This run uses the ASAP7 PDK with modified .lib files. The gates' delay, capacitance and power values were changed, so the results differ from those of the original ASAP7. The other PDK files (.lef, .gds, wire RC) are unchanged.

## src/rtl/sync_fifo_flags.sv

```systemverilog
// Single-clock FIFO with registered fill level, programmable almost-full/almost-empty
// thresholds, full headroom, optional first-word-fall-through reads and sticky errors.
module sync_fifo_flags #(
  parameter int DATA_WIDTH    = 8,
  parameter int ADDR_WIDTH    = 4,
  parameter int RESERVE       = 0,
  parameter int AFULL_THRESH  = (2 ** ADDR_WIDTH) - 2,
  parameter int AEMPTY_THRESH = 2,
  parameter int FWFT          = 0
) (
  input  logic                  clk,
  input  logic                  rst_n,
  input  logic                  flush,
  input  logic                  wr_en,
  input  logic [DATA_WIDTH-1:0] wr_data,
  output logic                  full,
  input  logic                  rd_en,
  output logic [DATA_WIDTH-1:0] rd_data,
  output logic                  empty,
  output logic                  has_data,
  output logic [ADDR_WIDTH:0]   level,
  output logic                  almost_full,
  output logic                  almost_empty,
  output logic                  overflow,
  output logic                  underflow
);

  localparam int DEPTH = 2 ** ADDR_WIDTH;
  localparam int LW    = ADDR_WIDTH + 1;

  localparam logic [LW-1:0] FULL_AT = LW'(DEPTH - RESERVE);
  localparam logic [LW-1:0] AF_AT   = LW'(AFULL_THRESH);
  localparam logic [LW-1:0] AE_AT   = LW'(AEMPTY_THRESH);

  // Flag values for an empty FIFO, used on reset.
  localparam logic RST_FULL = ((DEPTH - RESERVE) <= 0);
  localparam logic RST_AF   = (AFULL_THRESH <= 0);
  localparam logic RST_AE   = (AEMPTY_THRESH >= 0);

  logic [DATA_WIDTH-1:0] mem [DEPTH];
  logic [ADDR_WIDTH-1:0] wr_ptr;
  logic [ADDR_WIDTH-1:0] rd_ptr;
  logic                  wr_acc;
  logic                  rd_acc;
  logic [LW-1:0]         next_level;

  // Handshake: a write transfers on an edge where wr_en is high and full is low,
  // a read where rd_en is high and empty is low; flush blocks both transfers.
  assign wr_acc   = wr_en & ~full & ~flush;
  assign rd_acc   = rd_en & ~empty & ~flush;
  assign has_data = ~empty;

  always_comb begin
    next_level = level;
    if (flush) begin
      next_level = '0;
    end else begin
      next_level = level + {{ADDR_WIDTH{1'b0}}, wr_acc} - {{ADDR_WIDTH{1'b0}}, rd_acc};
    end
  end

  always_ff @(posedge clk or negedge rst_n) begin
    if (!rst_n) begin
      wr_ptr       <= '0;
      rd_ptr       <= '0;
      level        <= '0;
      full         <= RST_FULL;
      empty        <= 1'b1;
      almost_full  <= RST_AF;
      almost_empty <= RST_AE;
      overflow     <= 1'b0;
      underflow    <= 1'b0;
    end else begin
      level        <= next_level;
      full         <= (next_level >= FULL_AT);
      empty        <= (next_level == '0);
      almost_full  <= (next_level >= AF_AT);
      almost_empty <= (next_level <= AE_AT);
      if (flush) begin
        wr_ptr    <= '0;
        rd_ptr    <= '0;
        overflow  <= 1'b0;
        underflow <= 1'b0;
      end else begin
        if (wr_acc) wr_ptr <= wr_ptr + 1'b1;
        if (rd_acc) rd_ptr <= rd_ptr + 1'b1;
        if (wr_en && full) overflow <= 1'b1;
        if (rd_en && empty) underflow <= 1'b1;
      end
    end
  end

  // Storage is intentionally not reset.
  always_ff @(posedge clk) begin
    if (wr_acc) mem[wr_ptr] <= wr_data;
  end

  generate
    if (FWFT != 0) begin : g_fwft
      assign rd_data = empty ? '0 : mem[rd_ptr];
    end else begin : g_std
      logic [DATA_WIDTH-1:0] rd_q;
      always_ff @(posedge clk or negedge rst_n) begin
        if (!rst_n) begin
          rd_q <= '0;
        end else if (rd_acc) begin
          rd_q <= mem[rd_ptr];
        end
      end
      assign rd_data = rd_q;
    end
  endgenerate

endmodule

```

## config.mk

```make
export PLATFORM = asap7
export DESIGN_NAME = sync_fifo_flags
export DESIGN_NICKNAME = d
export VERILOG_FILES = /design/src/rtl/sync_fifo_flags.sv
export SDC_FILE = /design/constraint.sdc
export NUM_CORES = 1
export LEC_CHECK = 0
export BUFFER_PORTS_ARGS = -buffer_cell BUFx4_ASAP7_75t_R
export CORE_ASPECT_RATIO = 1.2
export CORE_MARGIN = 1
export CORE_UTILIZATION = 55
export CORNER = WC
export DETAILED_ROUTE_END_ITERATION = 8
export GPL_ROUTABILITY_DRIVEN = 0
export GPL_TIMING_DRIVEN = 0
export PLACE_DENSITY = 0.74
export SKIP_LAST_GASP = 1
export SLEW_MARGIN = 10
export SYNTH_ARGS = -nofsm -noshare
export SYNTH_HDL_FRONTEND = slang
export SYNTH_SLANG_ARGS = --single-unit
export WC_NLDM_LIB_FILES = /design/modified/asap7sc7p5t_AO_RVT_SS_nldm_211120.lib /design/modified/asap7sc7p5t_INVBUF_RVT_SS_nldm_220122.lib /design/modified/asap7sc7p5t_OA_RVT_SS_nldm_211120.lib /design/modified/asap7sc7p5t_SIMPLE_RVT_SS_nldm_211120.lib /design/modified/asap7sc7p5t_SEQ_RVT_SS_nldm_220123.lib
```

## constraint.sdc

```tcl
# times in ps, capacitances in fF
create_clock -name clk -period 1145 [get_ports clk]
set_input_delay 171.75 -clock clk [delete_from_list [all_inputs] [get_ports clk]]
set_output_delay 171.75 -clock clk [all_outputs]
set_load 1 [all_outputs]
```

## asap7_excerpts/config.mk

```make
# Some lines of asap7/config.mk
# The design's config.mk overrides what is set with ?=.
export DONT_USE_CELLS          = *x1p*_ASAP7* *xp*_ASAP7*
export DONT_USE_CELLS          += SDF* ICG*
export MIN_ROUTING_LAYER       ?= M2
export MIN_CLK_ROUTING_LAYER   ?= M4
export MAX_ROUTING_LAYER       ?= M7
```

## asap7_excerpts/tech.lef

```lef
# Some lines of asap7/lef/asap7_tech_1x_201209.lef
LAYER M1
  TYPE ROUTING ;
  DIRECTION VERTICAL ;
  PITCH 0.036 ;
  WIDTH 0.018 ;
END M1
LAYER M2
  TYPE ROUTING ;
  DIRECTION HORIZONTAL ;
  WIDTH 0.018 ;
  PITCH 0.045 0.036 ;
END M2
LAYER M3
  TYPE ROUTING ;
  DIRECTION VERTICAL ;
  PITCH 0.036 ;
  WIDTH 0.018 ;
END M3
LAYER M4
  TYPE ROUTING ;
  DIRECTION HORIZONTAL ;
  PITCH 0.048 ;
  WIDTH 0.024 ;
END M4
LAYER M5
  TYPE ROUTING ;
  DIRECTION VERTICAL ;
  PITCH 0.048 ;
  WIDTH 0.024 ;
END M5
LAYER M6
  TYPE ROUTING ;
  DIRECTION HORIZONTAL ;
  PITCH 0.064 ;
  WIDTH 0.032 ;
END M6
LAYER M7
  TYPE ROUTING ;
  DIRECTION VERTICAL ;
  PITCH 0.064 ;
  WIDTH 0.032 ;
  TYPE ROUTING ;
  DIRECTION VERTICAL ;
END M7
# Some lines of asap7/lef/asap7sc7p5t_28_R_1x_220121a.lef
SITE asap7sc7p5t
  CLASS CORE ;
  SIZE 0.054 BY 0.270 ;
END asap7sc7p5t
```

## asap7_excerpts/setRC.tcl

```tcl
# Some lines of asap7/setRC.tcl
# Resistance in kohm and capacitance in fF, per um of wire. Final timing uses extracted values instead.
set_layer_rc -layer M2 -resistance 4.62311E-02 -capacitance 1.84542E-01
set_layer_rc -layer M3 -resistance 3.63251E-02 -capacitance 1.53955E-01
set_layer_rc -layer M4 -resistance 2.03083E-02 -capacitance 1.89434E-01
set_layer_rc -layer M5 -resistance 1.93005E-02 -capacitance 1.71593E-01
set_layer_rc -layer M6 -resistance 1.18619E-02 -capacitance 1.76146E-01
set_layer_rc -layer M7 -resistance 1.25311E-02 -capacitance 1.47030E-01
set_wire_rc -signal -resistance 3.23151E-02 -capacitance 1.73323E-01
set_wire_rc -clock -resistance 5.13971E-02 -capacitance 1.44549E-01
```

## asap7_excerpts/modified/cells.lib

```liberty
/* modified .lib (not the original values) */
/* Excerpt of the modified library that the flow read. Cells: for some kinds of gate, the type with
   the most total area after synthesis of run 1. Some cells of the worst setup path after synthesis
   of run 1 are included. Delay tables are given for some arcs of that path, cut to the rows and
   columns near its slews and loads. Where several tables fit an arc's edges, the slowest sets its
   delay; tables that set no delay on this path are left out. Further tables are examples, with
   their first few index points only. Units and nominal conditions, the same in each file, are given
   once. Everything else is left out. */
/* /design/modified/asap7sc7p5t_AO_RVT_SS_nldm_211120.lib (modified) */
library (asap7sc7p5t_AO_RVT_SS_nldm_211120) {
  delay_model : table_lookup;
  capacitive_load_unit (1,ff);
  leakage_power_unit : "1pW";
  time_unit : "1ps";
  voltage_unit : "1V";
  nom_voltage : 0.63;
  lu_table_template (delay_template_7x7_x1) {
    variable_1 : input_net_transition;
    variable_2 : total_output_net_capacitance;
  }
  power_lut_template (power_template_7x7_x1) {
    variable_1 : input_transition_time;
    variable_2 : total_output_net_capacitance;
  }
  cell (AO21x1_ASAP7_75t_R) {
    area : 0.08748;
    leakage_power () {
      value : 622.272;
    }
    pin (Y) {
      direction : output;
      function : "(A1 * A2) + (B)";
      max_capacitance : 46.08;
      timing () {
        related_pin : "A2";
        timing_sense : positive_unate;
        timing_type : combinational;
        cell_rise (delay_template_7x7_x1) {
          index_1 ("20, 40, 80");
          index_2 ("0.72, 1.44, 2.88");
          values ( \
            "33.0237, 38.9084, 49.7976", \
            "39.3247, 45.2638, 56.1403", \
            "47.8156, 53.8672, 64.9402" \
          );
        }
      }
      internal_power () {
        related_pin : "B";
        when : "(!A1 * !A2)";
        rise_power (power_template_7x7_x1) {
          index_1 ("5, 10, 20");
          index_2 ("0.72, 1.44");
          values ( \
            "0.073485, 0.0758956", \
            "0.0713564, 0.0738603", \
            "0.0674427, 0.0696582" \
          );
        }
      }
    }
    pin (A1) {
      direction : input;
      capacitance : 0.565957;
    }
    pin (A2) {
      direction : input;
      capacitance : 0.581077;
    }
    pin (B) {
      direction : input;
      capacitance : 0.582055;
    }
  }
}
/* /design/modified/asap7sc7p5t_INVBUF_RVT_SS_nldm_220122.lib (modified) */
library (asap7sc7p5t_INVBUF_RVT_SS_nldm_211120) {
  lu_table_template (delay_template_7x7_x1) {
    variable_1 : input_net_transition;
    variable_2 : total_output_net_capacitance;
  }
  cell (BUFx2_ASAP7_75t_R) {
    area : 0.0729;
    leakage_power () {
      value : 942.95;
    }
    pin (Y) {
      direction : output;
      function : "A";
      max_capacitance : 92.16;
    }
    pin (A) {
      direction : input;
      capacitance : 0.51663;
    }
  }
  cell (BUFx3_ASAP7_75t_R) {
    area : 0.08748;
    pin (Y) {
      direction : output;
      function : "A";
      max_capacitance : 92.16;
      timing () {
        related_pin : "A";
        timing_sense : positive_unate;
        timing_type : combinational;
        cell_fall (delay_template_7x7_x1) {
          index_1 ("5, 10");
          index_2 ("2.88, 5.76, 11.52");
          values ( \
            "44.8191, 53.824, 69.676", \
            "47.4114, 56.3795, 72.2674" \
          );
        }
      }
    }
    pin (A) {
      direction : input;
      capacitance : 0.599461;
    }
  }
  cell (INVx1_ASAP7_75t_R) {
    area : 0.04374;
    leakage_power () {
      value : 353.579;
    }
    pin (Y) {
      direction : output;
      function : "!A";
      max_capacitance : 46.08;
      timing () {
        related_pin : "A";
        timing_sense : negative_unate;
        timing_type : combinational;
        cell_rise (delay_template_7x7_x1) {
          index_1 ("20, 40");
          index_2 ("0.72, 1.44");
          values ( \
            "21.4461, 28.2406", \
            "28.4365, 37.8249" \
          );
        }
      }
    }
    pin (A) {
      direction : input;
      capacitance : 0.873937;
    }
  }
}
/* /design/modified/asap7sc7p5t_OA_RVT_SS_nldm_211120.lib (modified) */
library (asap7sc7p5t_OA_RVT_SS_nldm_211120) {
  lu_table_template (delay_template_7x7_x1) {
    variable_1 : input_net_transition;
    variable_2 : total_output_net_capacitance;
  }
  cell (OA21x2_ASAP7_75t_R) {
    area : 0.10206;
    leakage_power () {
      value : 1148.01;
    }
    pin (Y) {
      direction : output;
      function : "(A1 * B) + (A2 * B)";
      max_capacitance : 92.16;
      timing () {
        related_pin : "A1";
        timing_sense : positive_unate;
        timing_type : combinational;
        cell_rise (delay_template_7x7_x1) {
          index_1 ("5, 10, 20");
          index_2 ("1.44, 2.88, 5.76");
          values ( \
            "28.0835, 33.4795, 42.8977", \
            "29.5074, 34.9109, 44.3322", \
            "32.7181, 38.0958, 47.5242" \
          );
        }
      }
    }
    pin (A1) {
      direction : input;
      capacitance : 0.748987;
    }
    pin (A2) {
      direction : input;
      capacitance : 0.792669;
    }
    pin (B) {
      direction : input;
      capacitance : 0.776148;
    }
  }
}
/* /design/modified/asap7sc7p5t_SIMPLE_RVT_SS_nldm_211120.lib (modified) */
library (asap7sc7p5t_SIMPLE_RVT_SS_nldm_211120) {
  lu_table_template (delay_template_7x7_x1) {
    variable_1 : input_net_transition;
    variable_2 : total_output_net_capacitance;
  }
  power_lut_template (power_template_7x7_x1) {
    variable_1 : input_transition_time;
    variable_2 : total_output_net_capacitance;
  }
  cell (AND2x2_ASAP7_75t_R) {
    area : 0.08748;
    leakage_power () {
      value : 903.384;
    }
    pin (Y) {
      direction : output;
      function : "(A * B)";
      max_capacitance : 92.16;
      timing () {
        related_pin : "B";
        timing_sense : positive_unate;
        timing_type : combinational;
        cell_rise (delay_template_7x7_x1) {
          index_1 ("20, 40");
          index_2 ("1.44, 2.88");
          values ( \
            "51.2653, 60.1051", \
            "61.081, 69.8847" \
          );
        }
      }
    }
    pin (A) {
      direction : input;
      capacitance : 0.666769;
    }
    pin (B) {
      direction : input;
      capacitance : 0.730678;
    }
  }
  cell (FAx1_ASAP7_75t_R) {
    area : 0.20412;
    leakage_power () {
      value : 1753.18;
    }
    pin (CON) {
      direction : output;
      function : "(!A * !B) + (!A * !CI) + (!B * !CI)";
      max_capacitance : 46.08;
      timing () {
        related_pin : "CI";
        timing_sense : negative_unate;
        timing_type : combinational;
        when : "(!A * B)";
        cell_rise (delay_template_7x7_x1) {
          index_1 ("40, 80");
          index_2 ("0.72, 1.44, 2.88");
          values ( \
            "44.646, 55.6224, 77.6719", \
            "57.3289, 70.3665, 92.1809" \
          );
        }
      }
    }
    pin (SN) {
      direction : output;
      function : "(A * B * !CI) + (A * !B * CI) + (!A * B * CI) + (!A * !B * !CI)";
      max_capacitance : 46.08;
    }
    pin (A) {
      direction : input;
      capacitance : 2.3708;
    }
    pin (B) {
      direction : input;
      capacitance : 2.59408;
    }
    pin (CI) {
      direction : input;
      capacitance : 1.9685;
    }
  }
  cell (NAND2x1_ASAP7_75t_R) {
    area : 0.08748;
    leakage_power () {
      value : 724.129;
    }
    pin (Y) {
      direction : output;
      function : "(!A) + (!B)";
      max_capacitance : 46.08;
      timing () {
        related_pin : "B";
        timing_sense : negative_unate;
        timing_type : combinational;
        cell_rise (delay_template_7x7_x1) {
          index_1 ("10, 20, 40");
          index_2 ("2.88, 5.76, 11.52, 23.04");
          values ( \
            "29.2138, 48.3526, 86.343, 162.216", \
            "32.8229, 52.0742, 90.059, 165.88", \
            "40.3992, 59.5631, 97.4464, 173.382" \
          );
        }
      }
    }
    pin (A) {
      direction : input;
      capacitance : 1.27636;
    }
    pin (B) {
      direction : input;
      capacitance : 1.27573;
    }
  }
  cell (NOR2x1_ASAP7_75t_R) {
    area : 0.08748;
    leakage_power () {
      value : 892.67;
    }
    pin (Y) {
      direction : output;
      function : "(!A * !B)";
      max_capacitance : 46.08;
      timing () {
        related_pin : "A";
        timing_sense : negative_unate;
        timing_type : combinational;
        cell_rise (delay_template_7x7_x1) {
          index_1 ("5, 10, 20");
          index_2 ("0.72, 1.44");
          values ( \
            "17.4309, 23.2435", \
            "19.471, 25.3267", \
            "23.0027, 28.9023" \
          );
        }
      }
      internal_power () {
        related_pin : "B";
        rise_power (power_template_7x7_x1) {
          index_1 ("5, 10");
          index_2 ("0.72, 1.44");
          values ( \
            "0.152204, 0.154419", \
            "0.148123, 0.15078" \
          );
        }
      }
    }
    pin (A) {
      direction : input;
      capacitance : 1.07183;
    }
    pin (B) {
      direction : input;
      capacitance : 1.08945;
    }
  }
  cell (OR2x2_ASAP7_75t_R) {
    area : 0.08748;
    pin (Y) {
      direction : output;
      function : "(A) + (B)";
      max_capacitance : 92.16;
      timing () {
        related_pin : "B";
        timing_sense : positive_unate;
        timing_type : combinational;
        cell_fall (delay_template_7x7_x1) {
          index_1 ("20, 40");
          index_2 ("1.44, 2.88");
          values ( \
            "48.1057, 54.5962", \
            "55.8449, 62.2841" \
          );
        }
      }
    }
    pin (A) {
      direction : input;
      capacitance : 0.600753;
    }
    pin (B) {
      direction : input;
      capacitance : 0.618263;
    }
  }
  cell (OR3x1_ASAP7_75t_R) {
    area : 0.08748;
    leakage_power () {
      value : 468.679;
    }
    pin (Y) {
      direction : output;
      function : "(A) + (B) + (C)";
      max_capacitance : 46.08;
    }
    pin (A) {
      direction : input;
      capacitance : 0.697457;
    }
    pin (B) {
      direction : input;
      capacitance : 0.648847;
    }
    pin (C) {
      direction : input;
      capacitance : 0.649508;
    }
  }
  cell (TIEHIx1_ASAP7_75t_R) {
    area : 0.04374;
    leakage_power () {
      value : 0.84639;
    }
    pin (H) {
      direction : output;
      function : "1";
    }
  }
  cell (XNOR2x2_ASAP7_75t_R) {
    area : 0.16038;
    leakage_power () {
      value : 1836.78;
    }
    pin (Y) {
      direction : output;
      function : "(A * B) + (!A * !B)";
      max_capacitance : 92.16;
      timing () {
        related_pin : "B";
        timing_sense : positive_unate;
        timing_type : combinational;
        when : "A";
        cell_fall (delay_template_7x7_x1) {
          index_1 ("20, 40, 80, 160, 320");
          index_2 ("1.44, 2.88, 5.76");
          values ( \
            "68.593, 77.3912, 91.5928", \
            "75.8921, 84.6604, 98.8029", \
            "88.5625, 97.578, 112.041", \
            "106.735, 116.334, 131.521", \
            "131.368, 141.979, 158.218" \
          );
        }
      }
      timing () {
        related_pin : "B";
        timing_sense : negative_unate;
        timing_type : combinational;
        when : "!A";
        cell_fall (delay_template_7x7_x1) {
          index_1 ("10, 20, 40, 80, 160, 320");
          index_2 ("1.44, 2.88");
          values ( \
            "83.6322, 92.4951", \
            "88.4034, 97.2482", \
            "96.9573, 105.817", \
            "109.167, 117.975", \
            "127.636, 136.45", \
            "154.266, 163.061" \
          );
        }
      }
    }
    pin (A) {
      direction : input;
      capacitance : 0.974366;
    }
    pin (B) {
      direction : input;
      capacitance : 0.927494;
    }
  }
}
/* /design/modified/asap7sc7p5t_SEQ_RVT_SS_nldm_220123.lib (modified) */
library (asap7sc7p5t_SEQ_RVT_SS_nldm_220123) {
  lu_table_template (delay_template_7x7) {
    variable_1 : input_net_transition;
    variable_2 : total_output_net_capacitance;
  }
  power_lut_template (passive_power_template_7x1) {
    variable_1 : input_transition_time;
  }
  cell (DFFHQNx1_ASAP7_75t_R) {
    area : 0.2916;
    leakage_power () {
      value : 1416.71;
    }
    pin (QN) {
      direction : output;
      function : "IQN";
      max_capacitance : 46.08;
      timing () {
        related_pin : "CLK";
        timing_sense : non_unate;
        timing_type : rising_edge;
        cell_rise (delay_template_7x7) {
          index_1 ("5, 10");
          index_2 ("0.72, 1.44, 2.88");
          values ( \
            "74.405, 82.6575, 96.1705", \
            "76.3565, 84.6034, 98.1229" \
          );
        }
      }
    }
    pin (CLK) {
      direction : input;
      capacitance : 0.513634;
      internal_power () {
        when : "(!D * !QN)";
        fall_power (passive_power_template_7x1) {
          index_1 ("5, 10, 20");
          values ( \
            "0.397146, 0.395295, 0.39169" \
          );
        }
      }
    }
    pin (D) {
      direction : input;
      capacitance : 0.603435;
    }
    ff (IQN,IQNN) {
      clocked_on : "CLK";
      next_state : "!D";
    }
  }
}
```

Results with the modified .lib:
The excerpt's cells in the synthesized netlist of run 1:

Cells by type
* DFFHQNx1: number 128, area 37.325 sq um
* AO21x1: number 153, area 13.384 sq um
* NOR2x1: number 89, area 7.786 sq um
* AND2x2: number 79, area 6.911 sq um
* NAND2x1: number 49, area 4.287 sq um
* OA21x2: number 39, area 3.980 sq um
* BUFx2: number 41, area 2.989 sq um
* INVx1: number 43, area 1.881 sq um
* BUFx3: number 15, area 1.312 sq um
* XNOR2x2: number 8, area 1.283 sq um
* OR3x1: number 12, area 1.050 sq um
* OR2x2: number 4, area 0.350 sq um
* FAx1: number 1, area 0.204 sq um
* TIEHIx1: number 1, area 0.044 sq um
* types not in the excerpt (25): number 138, area 24.305 sq um
* total: number 800, area 107.090 sq um

Worst setup path after synthesis of run 1, arc by arc:

Ideal clock, no wire load.

* path type: input to register
* input arrival: 171.8 ps

Arcs
* BUFx3: timing arc A to Y, transitions fall to fall, input transition 0.0 ps, load capacitance 5.24 fF, arc delay 49.6 ps
* NAND2x1: timing arc B to Y, transitions fall to rise, input transition 39.4 ps, load capacitance 6.97 fF, arc delay 67.3 ps
* XNOR2x2: timing arc B to Y, transitions rise to fall, input transition 113.5 ps, load capacitance 1.49 fF, arc delay 117.2 ps
* OR3x1: timing arc C to Y, transitions fall to fall, input transition 32.0 ps, load capacitance 1.97 fF, arc delay 71.1 ps
* FAx1: timing arc CI to CON, transitions fall to rise, input transition 40.5 ps, load capacitance 2.49 fF, arc delay 71.8 ps
* XNOR2x2: timing arc A to Y, transitions rise to fall, input transition 126.6 ps, load capacitance 0.84 fF, arc delay 120.3 ps
* XNOR2x2: timing arc B to Y, transitions fall to fall, input transition 28.0 ps, load capacitance 0.62 fF, arc delay 66.5 ps
* OR2x2: timing arc B to Y, transitions fall to fall, input transition 25.6 ps, load capacitance 2.37 fF, arc delay 54.5 ps
* INVx1: timing arc A to Y, transitions fall to rise, input transition 29.2 ps, load capacitance 1.34 fF, arc delay 31.5 ps
* AND2x2: timing arc B to Y, transitions rise to rise, input transition 38.4 ps, load capacitance 0.58 fF, arc delay 55.0 ps
* AO21x1: timing arc A2 to Y, transitions rise to rise, input transition 26.2 ps, load capacitance 0.61 fF, arc delay 34.1 ps

* arrival: 910.6 ps
* data required time: 1106.6 ps
* slack: 195.9 ps

Results with the modified .lib:
==> results of run 1 <==
## cells in the mapped netlist (all sizes together)
cell       number
AO21          155
DFFHQN        128
NOR2           92
AND2           81
BUF            65
NAND2          49
INV            46
OA21           39
AND3           28
DFFASRHQN      26
AOI22          18
OR3            12
AND4            9
XNOR2           8
OR4             7
AOI221          6
AOI21           4
OAI21           4
OR2             4
AND5            2
AO221           2
AO222           2
AO22            2
NAND3           2
NOR3            2
OA22            2
OR5             2
FA              1
OA211           1
TIEHI           1
## layout by cell type, fill, tap and decap left out, drive strengths merged, types with 4 or more instances in the layout
cell,count
BUF,115
AND2,81
AO21,155
AND4,9
TIEHI,26
NOR2,92
INV,55
DFFHQN,128
XNOR2,8
OAI21,4
AND3,28
OR3,12
AOI221,6
OR4,7
AOI21,4
NAND2,49
DFFASRHQN,26
OR2,4
OA21,39
AOI22,18
## cells by family (layout without fill, tap and decap cells)
logic type / after synthesis / in the layout / synth area share (%)
simple gates: 290 / 290 / 24.90
buf+inv: 111 / 170 / 7.515
compound gates: 235 / 235 / 22.10
fa+ha+maj: 1 / 1 / 0.1906
other cells: 1 / 26 / 0.04084
flops: 154 / 154 / 44.06
xor+xnor: 8 / 8 / 1.198
## routing by layer
layer | track usage (%) | vias to the layer above
M2 | 26.74 | 4022
M3 | 24.98 | 467
M1 | - | 2782
M7 | 0 | -
M6 | 0 | 0
M4 | 2.447 | 62
M5 | 3.338 | 0
## timing repair
item / CTS / global route
endpoints found under the hold margin: 24 / 0
endpoints found under the setup margin: 0 / 0
hold buffers: 1 / 0
## report_power, final
group	internal, uW	switching [uW]
Clock	44.4	53.6
Combinational	62.1	74.7
Sequential	143	21.8
## critical path: cells and delay by family, from the launching register on
| family | cells | cell delay (ps) |
|---|---|---|
| adder cells (fa/ha/maj) | 1 | 81 |
| AND/OR/NAND/NOR | 4 | 265 |
| XOR/XNOR | 3 | 316 |
| buffers and inverters | 2 | 105 |
| flip-flops | 1 | 109 |
| AO/OA/AOI/OAI | 1 | 35 |
## worst max-delay path by stage
stage	slack, ps	to	from	depth (start not counted)
final	209	almost_full	full	11
after global routing	188	almost_full	full	11
after CTS	213	almost_full	full	11
after detailed placement	138	almost_full	flush	11
after global placement	151	almost_full	flush	11
after floorplan	196	almost_full	wr_en	11
## layout make-up
class                      count  area [um2]
multi-input combinational    534       51.82
clock buffer                  22       4.199
clock inverter                 9      0.6415
sequential                   154       47.18
fill                         994       72.75
buffer                        65       5.963
tap                          112       3.266
tie                           26       1.137
inverter                      46       2.085
timing repair buffer          28       2.829
## flip-flops by register name, summed over array words and instances (netlist names)
register and count:
level 4, wr_ptr 4, almost_empty 1, almost_full 1
underflow 1, full 1, mem 128, rd_data 8
empty 1, rd_ptr 4, overflow 1
## stage by stage
step / setup slack (ps) / utilization [%] / instances / total power [uW] / hold slack, ps
final: 209.1 / 62.08 / 996 / 399.9 / 33.10
after global routing: 188.1 / 62.08 / 996 / 412.0 / 26.52
after CTS: 213.0 / 62.08 / 996 / 399.8 / 35.85
after detailed placement: 137.8 / 59.52 / 964 / 305.3 / 91.73
after global placement: 150.8 / 59.52 / 964 / 303.6 / 90.87
after floorplan: 195.9 / - / 825 / 275.9 / 86.61
==> reports/results.ini, run 1 <==
[detailed_routing]
wl_per_cell_um = 2.406
wl_m3_um = 1233
top_layer = M5
drc = 0
vias_per_cell = 7.362
via_count = 7333
routed_wl_um = 2396
dr_wl_m4_um = 231
dr.pass1.iters = 4
wl_m2_um = 854
first_iter_violations = 161
ant_nets = 0

[worst_setup_path]
reg2reg_from = full
crit_chain = BUFx6f -> NAND2x1 -> XNOR2x2 -> OR3x1 -> FAx1 -> XNOR2x2 -> XNOR2x2 -> OR2x2 -> INVx1 -> AND2x2 -> AO21x1
regToRegEndpoint = almost_full
crit_required_ps = 1341
cp-start-kind = flop
critical_path_class = flop to flop
crit_path_frequent_cell = XNOR2x2
slowest_stage = XNOR2x2
cp-end-kind = flop
slowest_delay_ps = 124
r2r_slack_ps = 209
r2r.worst_path.cells = 11
critPathMaxFanout = 8
critPathArrivalTime_ps = 1132

[clocking]
cts_setup_buffers = 0
cts_sinks = 154
cts_root_buf = BUFx4
path_clk_slew_ps = 45
cts_resized = 0
htree_levels = 4
ctsLongestPathBuffers = 2
cts_buffers = 17
insertion_delay_ps = 219
cts_tree = done

[sta]
worstMarginPinSlew_ps = 200.1
setup_viol = 0
drv_slew = 0
post-route-min-period_ps = 935.9
clock_skew_ps = 15.83
relSlewSlack_pct = 37.47
clock.fmax_ghz = 1.069
hold_violations = 0
setup_tns_ps = 0
rsz0062_at_grt = no
min_period_over_period_pct = 81.74

[worst_hold_path]
hold_class = primary input to async pin

[yosys]
yosys_warnings = 1
netlist_instances = 800
ys_top_cells_by_area = DFFHQNx1 35%, AO21x1 12%, DFFASRHQNx1 9.2%
netlist.area_leader.share_pct = 34.85
seq_area_frac_synth_pct = 44.06
yosysUniqueCellTypes = 39
syn_area_per_cell_um2 = 0.1339
netlist_area_um2 = 107.1
synth-seq-cells = 154
yosysTopAreaCell = DFFHQNx1

[cells_and_area]
final_nets = 886
antenna_cells = 0
syn_to_final_growth_pct = 11.23
layout-drive-gt1-share_pct = 30.77
stdcell_area_um2 = 119.1

[floorplan]
row_count = 56
fp.dieH_um = 17.29
core_um2 = 191.9
die-area_um2 = 254.8
floorplan.initialDensity_pct = 55.81
die_w_um = 14.74
pin_count = 33

[global_route]
grt_max_degree = 27
track_usage_pct = 11.82
grt_pass1_vias = 6888
overflow = 0
grt_pass1_wl_um = 3711

[placed_design]
place_area_um2 = 114.2
dp_hpwl_um = 1730
portBuffers = 27

[power_and_ir_drop]
peakVddDrop_uv = 1348
power_density_mw_per_mm2 = 3357
leakage_uw = 0.6883

[status]
status = finished clean

[run]
drv_cap = 0

(Power assumes the default switching activity.)
==> run 2, diff against run 1 <==
--- a/config.mk
+++ b/config.mk
@@ -13,7 +13,7 @@
 export DETAILED_ROUTE_END_ITERATION = 8
 export GPL_ROUTABILITY_DRIVEN = 0
 export GPL_TIMING_DRIVEN = 0
-export PLACE_DENSITY = 0.74
+export PLACE_DENSITY = 0.77
 export SKIP_LAST_GASP = 1
 export SLEW_MARGIN = 10
 export SYNTH_ARGS = -nofsm -noshare
==> constraint.sdc (replaced) <==
# times in ps, capacitances in fF
create_clock -name clk -period 860 [get_ports clk]
set_input_delay 129 -clock clk [delete_from_list [all_inputs] [get_ports clk]]
set_output_delay 129 -clock clk [all_outputs]
set_load 1 [all_outputs]
Results with the modified .lib:
==> reports/results.ini, run 2 (same netlist as run 1, synthesis figures left out) <==
[status]
status = finished clean  ; unchanged

[placed_design]
portBuffers = 27  ; unchanged
pre_cts_slack_ps = -98.06  ; was 137.8 ps
place_area_um2 = 114.3  ; was 114.2 um2
dp_hpwl_um = 1709  ; was 1730 um

[worst_setup_path]
cp-end-kind = flop  ; unchanged
critPathArrivalTime_ps = 1030  ; was 1132 ps
critical_path_class = flop to flop  ; unchanged
cp-start-kind = flop  ; unchanged
critPathMaxFanout = 4  ; was 8
crit_required_ps = 1045  ; was 1341 ps

[global_route]
overflow = 0  ; unchanged
grt_max_degree = 25  ; was 27
grt_pass1_vias = 6964  ; was 6888
grt_pass1_wl_um = 3586  ; was 3711 um
track_usage_pct = 11.32  ; was 11.82%

[floorplan]
core_um2 = 191.9  ; unchanged
row_count = 56  ; unchanged
pin_count = 33  ; unchanged
die-area_um2 = 254.8  ; unchanged
die_w_um = 14.74  ; unchanged
fp.dieH_um = 17.29  ; unchanged
floorplan.initialDensity_pct = 55.81  ; unchanged

[clocking]
ctsLongestPathBuffers = 2  ; unchanged
cts_buffers = 17  ; unchanged
cts_sinks = 154  ; unchanged
cts_root_buf = BUFx4  ; unchanged
path_clk_slew_ps = 43  ; was 45 ps
cts_tree = done  ; unchanged
insertion_delay_ps = 220  ; was 219 ps
htree_levels = 4  ; unchanged

[sta]
worstMarginPinSlew_ps = 196.1  ; was 200.1 ps
post-route-min-period_ps = 845.5  ; was 935.9 ps
min_period_over_period_pct = 98.31  ; was 81.74%
hold-worst-slack_ps = 25.53  ; was 33.10 ps
relSlewSlack_pct = 38.71  ; was 37.47%
worst_slack_ps = 14.54  ; was 209.1 ps
clock.fmax_ghz = 1.183  ; was 1.069 GHz
drv_slew = 0  ; unchanged
clock_skew_ps = 16.98  ; was 15.83 ps
setup_viol = 0  ; unchanged
hold_violations = 0  ; unchanged
rsz0062_at_grt = yes  ; was no

[detailed_routing]
dr.pass1.iters = 4  ; unchanged
first_iter_violations = 218  ; was 161
wl_m2_um = 823  ; was 854 um
dr_wl_m4_um = 221  ; was 231 um
wl_m3_um = 1215  ; was 1233 um
vias_per_cell = 7.141  ; was 7.362
wl_per_cell_um = 2.272  ; was 2.406 um
drc = 0  ; unchanged
ant_nets = 0  ; unchanged
via_count = 7227  ; was 7333
routed_wl_um = 2299  ; was 2396 um

[cells_and_area]
final_nets = 902  ; was 886
antenna_cells = 0  ; unchanged
stdcell_area_um2 = 120.9  ; was 119.1 um2
final_cell_mix = 153 x AO21x1, 128 x DFFHQNx1, 89 x NOR2x1  ; unchanged
top_register = mem  ; unchanged
final_common_cell = AO21x1  ; unchanged
syn_to_final_growth_pct = 12.85  ; was 11.23%
largest_reg_flops = 128  ; unchanged
layout-drive-gt1-share_pct = 32.33  ; was 30.77%

[power_and_ir_drop]
power_uw = 540.3  ; was 399.9 uW
leakage_uw = 0.7034  ; was 0.6883 uW
peakVddDrop_uv = 1710  ; was 1348 uV
power_density_mw_per_mm2 = 4471  ; was 3357 mW/mm2

[run]
drv_cap = 0  ; unchanged

[worst_hold_path]
hold_class = primary input to flop  ; was primary input to async pin

run 2: cell types whose count changed in the layout (fill, tap and decap cells not counted), sizes merged:
cell  before  now
BUF      115  132
INV       55   54
run 2: critical path, stage by stage, from the launching register on:
cell and delay [ps]:
DFFASRHQNx1 133, NAND2x1 50, XNOR2x2 105, OR3x1 73
FAx1 81, XNOR2x2 126, XNOR2x2 70, OR2x2 60
INVx2 27, AND2x2 51, AO21x1 36
run 2: routing by layer:
layer  up-vias  track usage, %  share of wire [%]
M5           0           2.412                1.7
M3         431           24.44                 53
M4          31           2.494                9.6
M2        3951           25.57                 36
M7           -               0                  0
M6           0               0                  0
M1        2814               -                  -
run 2: worst paths after layout:
path	start	end	slack, ps	cells past startpoint
min in group asynchronous	rst_n	almost_empty	32	4
worst min-delay path	rd_en	underflow	26	3
worst max-delay path	empty	almost_full	15	10
worst max register to register	empty	almost_full	15	10
worst min register to register	mem[3][1]	mem[3][1]	90	1
max in group asynchronous	rst_n	rd_data[4]	684	5
run 2: report_power, final:
part           switching [uW]  total [uW]  internal, uW  leakage, uW
sequential               29.1         219           190        0.211
combinational             100         185          84.2        0.441
clock                    71.8         136          64.6       0.0517
run 2: metrics by stage:
step / utilization [%] / setup TNS (ps) / std cells
6_report: 62.99 / 0 / 1012
5_1_grt: 62.99 / -2.289 / 1012
2_1_floorplan: - / 0 / 825
3_5_place_dp: 59.59 / -202.1 / 964
4_1_cts: 62.94 / 0 / 1011
3_3_place_gp: 59.59 / -157.1 / 964
run 2: repair_timing:
action | CTS | global route
hold endpoints to repair | 57 | 1
pin swaps | 4 | 1
hold buffers | 12 | 1
setup buffers | 4 | 0
endpoints found under the setup margin | 2 | 1
run 2: cell type report:
cell class / count / area [um2]
multi-input cells: 534 / 51.89
clock buffers: 23 / 4.607
tie cells: 26 / 1.137
fillers: 923 / 71.02
plain buffers: 65 / 6.022
repair buffers: 44 / 4.082
inverters: 46 / 2.100
clock inverters: 8 / 0.5686
flip-flops and latches: 154 / 47.18
well taps: 112 / 3.266
==> run 3, diff against run 2 <==
--- a/config.mk
+++ b/config.mk
@@ -6,6 +6,7 @@
 export NUM_CORES = 1
 export LEC_CHECK = 0
 export BUFFER_PORTS_ARGS = -buffer_cell BUFx4_ASAP7_75t_R
+export CAP_MARGIN = 20
 export CORE_ASPECT_RATIO = 1.2
 export CORE_MARGIN = 1
 export CORE_UTILIZATION = 55
@@ -13,9 +14,9 @@
 export DETAILED_ROUTE_END_ITERATION = 8
 export GPL_ROUTABILITY_DRIVEN = 0
 export GPL_TIMING_DRIVEN = 0
-export PLACE_DENSITY = 0.77
+export PLACE_DENSITY = 0.74
 export SKIP_LAST_GASP = 1
-export SLEW_MARGIN = 10
+export SLEW_MARGIN = 0
 export SYNTH_ARGS = -nofsm -noshare
 export SYNTH_HDL_FRONTEND = slang
 export SYNTH_SLANG_ARGS = --single-unit
==> constraint.sdc (replaced) <==
# times in ps, capacitances in fF
create_clock -name clk -period 880 [get_ports clk]
set_input_delay 132 -clock clk [delete_from_list [all_inputs] [get_ports clk]]
set_output_delay 132 -clock clk [all_outputs]
set_load 1 [all_outputs]
Results with the modified .lib:
==> reports/results.ini, run 3 (same netlist as run 1, synthesis figures left out) <==
[status]
status = finished clean  ; unchanged

[sta]
hold_violations = 0  ; unchanged
clock.fmax_ghz = 1.162  ; was 1.183 GHz
worstMarginPinSlew_ps = 202.9  ; was 196.1 ps
clock_skew_ps = 17.05  ; was 16.98 ps
relSlewSlack_pct = 36.60  ; was 38.71%
setup_viol = 0  ; unchanged
rsz0062_at_grt = no  ; was yes
drv_slew = 0  ; unchanged
post-route-min-period_ps = 860.7  ; was 845.5 ps
hold-worst-slack_ps = 22.66  ; was 25.53 ps
min_period_over_period_pct = 97.81  ; was 98.31%

[floorplan]
floorplan.initialDensity_pct = 55.81  ; unchanged
pin_count = 33  ; unchanged
row_count = 56  ; unchanged
fp.dieH_um = 17.29  ; unchanged
die-area_um2 = 254.8  ; unchanged
die_w_um = 14.74  ; unchanged
core_um2 = 191.9  ; unchanged

[clocking]
cts_sinks = 154  ; unchanged
cts_tree = done  ; unchanged
ctsLongestPathBuffers = 2  ; unchanged
cts_root_buf = BUFx4  ; unchanged
htree_levels = 4  ; unchanged
cts_buffers = 17  ; unchanged
cts_resized = 0
path_clk_slew_ps = 43  ; about the same
insertion_delay_ps = 219  ; was 220 ps

[worst_setup_path]
r2r_slack_ps = 19  ; was 15 ps
cp-end-kind = flop  ; unchanged
critPathMaxFanout = 4  ; unchanged
critPathArrivalTime_ps = 1042  ; was 1030 ps
critical_path_class = flop to flop  ; unchanged
cp-start-kind = flop  ; unchanged
regToRegEndpoint = almost_full  ; unchanged
r2r.worst_path.cells = 10  ; unchanged
reg2reg_from = empty  ; unchanged
crit_required_ps = 1061  ; was 1045 ps

[detailed_routing]
ant_nets = 0  ; unchanged
first_iter_violations = 199  ; was 218
wl_per_cell_um = 2.369  ; was 2.272 um
via_count = 7437  ; was 7227
routed_wl_um = 2397  ; was 2299 um
dr.pass1.iters = 4  ; unchanged
vias_per_cell = 7.349  ; was 7.141
drc = 0  ; unchanged

[cells_and_area]
syn_to_final_growth_pct = 12.57  ; was 12.85%
layout-drive-gt1-share_pct = 32.11  ; was 32.33%
top_register = mem  ; unchanged
final_cell_mix = 153 x AO21x1, 128 x DFFHQNx1, 89 x NOR2x1  ; unchanged
final_util_pct = 62.83  ; was 62.99%
final_nets = 901  ; was 902
fin_cells = 1012  ; unchanged
nFillCells = 1004  ; was 923
largest_reg_flops = 128  ; unchanged
final_common_cell = AO21x1  ; unchanged
antenna_cells = 0  ; unchanged

[power_and_ir_drop]
peakVddDrop_uv = 1660  ; was 1710 uV
power_uw = 528.7  ; was 540.3 uW
power_density_mw_per_mm2 = 4386  ; was 4471 mW/mm2
intPower_uw = 327.7  ; was 338.6 uW
leakage_uw = 0.6992  ; was 0.7034 uW
p_sw_uw = 200.3  ; was 201.0 uW
power.share.switching_pct = 37.88  ; was 37.20%
power_frac_comb_pct = 34.4  ; was 34.2%
clockPowerShare_pct = 25.3  ; was 25.2%
power.share.sequential_pct = 40.4  ; was 40.6%

[placed_design]
portBuffers = 27  ; unchanged
dp_hpwl_um = 1714  ; was 1709 um
place_inst = 964  ; unchanged

[global_route]
grt_max_degree = 23  ; was 25
grt_pass1_vias = 6839  ; was 6964
track_usage_pct = 11.71  ; was 11.32%
overflow = 0  ; unchanged
grt_pass1_wl_um = 3666  ; was 3586 um

[run]
drv_cap = 0  ; unchanged

[worst_hold_path]
hold_class = primary input to flop  ; unchanged
min_path_cells = 3  ; unchanged
min-delay-start = wr_en  ; was rd_en
hold-path-endpoint = overflow  ; was underflow

==> run 3: what timing repair did <==
item                                   CTS  global route
setup endpoints to repair                1             1
hold buffers                             7             4
pin swaps                                3             2
setup buffers                            3             2
endpoints found under the hold margin   39            19
==> run 3: worst max-delay path, stage by stage, from the launching register on <==
cell	delay [ps]
DFFASRHQNx1	117
NAND2x1	55
XNOR2x2	112
OR3x1	77
FAx1	85
XNOR2x2	102
XNOR2x2	90
OR2x2	57
INVx1	35
AND2x2	57
AO21x1	36
==> run 3: routing by layer <==
layer	track usage, %	routed length (um)	vias to the layer above
M4	2.984	240	62
M3	24.75	1231	468
M5	2.891	62	0
M2	26.36	863	4094
M1	-	-	2813
M7	0	0	-
M6	0	0	0
==> run 3: power groups by stage <==
stage	clock [uW]	combinational [uW]	sequential (uW)
global route	139	189	215
floorplan	0	143	216
finish	134	182	213
detailed placement	0	178	220
global placement	0	176	219
CTS	134	180	214
==> run 3: worst max-delay path by stage <==
stage,from,endpoint,cells past startpoint
2_1_floorplan,wr_en,almost_full,11
3_3_place_gp,flush,almost_full,11
3_5_place_dp,flush,almost_full,11
4_1_cts,empty,almost_full,10
5_1_grt,empty,almost_full,10
6_report,empty,almost_full,10
==> run 3: final cells by class <==
type	count	area, um2	area share, %
multi-input combinational	534	51.88	43.03
clock inverter	11	0.8311	0.6894
buffer	65	5.963	4.947
timing repair buffer	43	3.937	3.266
sequential	154	47.18	39.14
tap	112	3.266	2.709
clock buffer	21	4.272	3.544
tie	26	1.137	0.9434
inverter	46	2.085	1.730
==> run 3: stage by stage <==
stage               area (um2)  setup slack (ps)  TNS, ps
CTS                      120.1            0.9237        0
global placement         114.3            -75.85   -81.44
global route             120.5            0.3868        0
floorplan                108.2             2.222        0
detailed placement       114.3            -90.94   -121.5
finish                   120.5             19.27        0
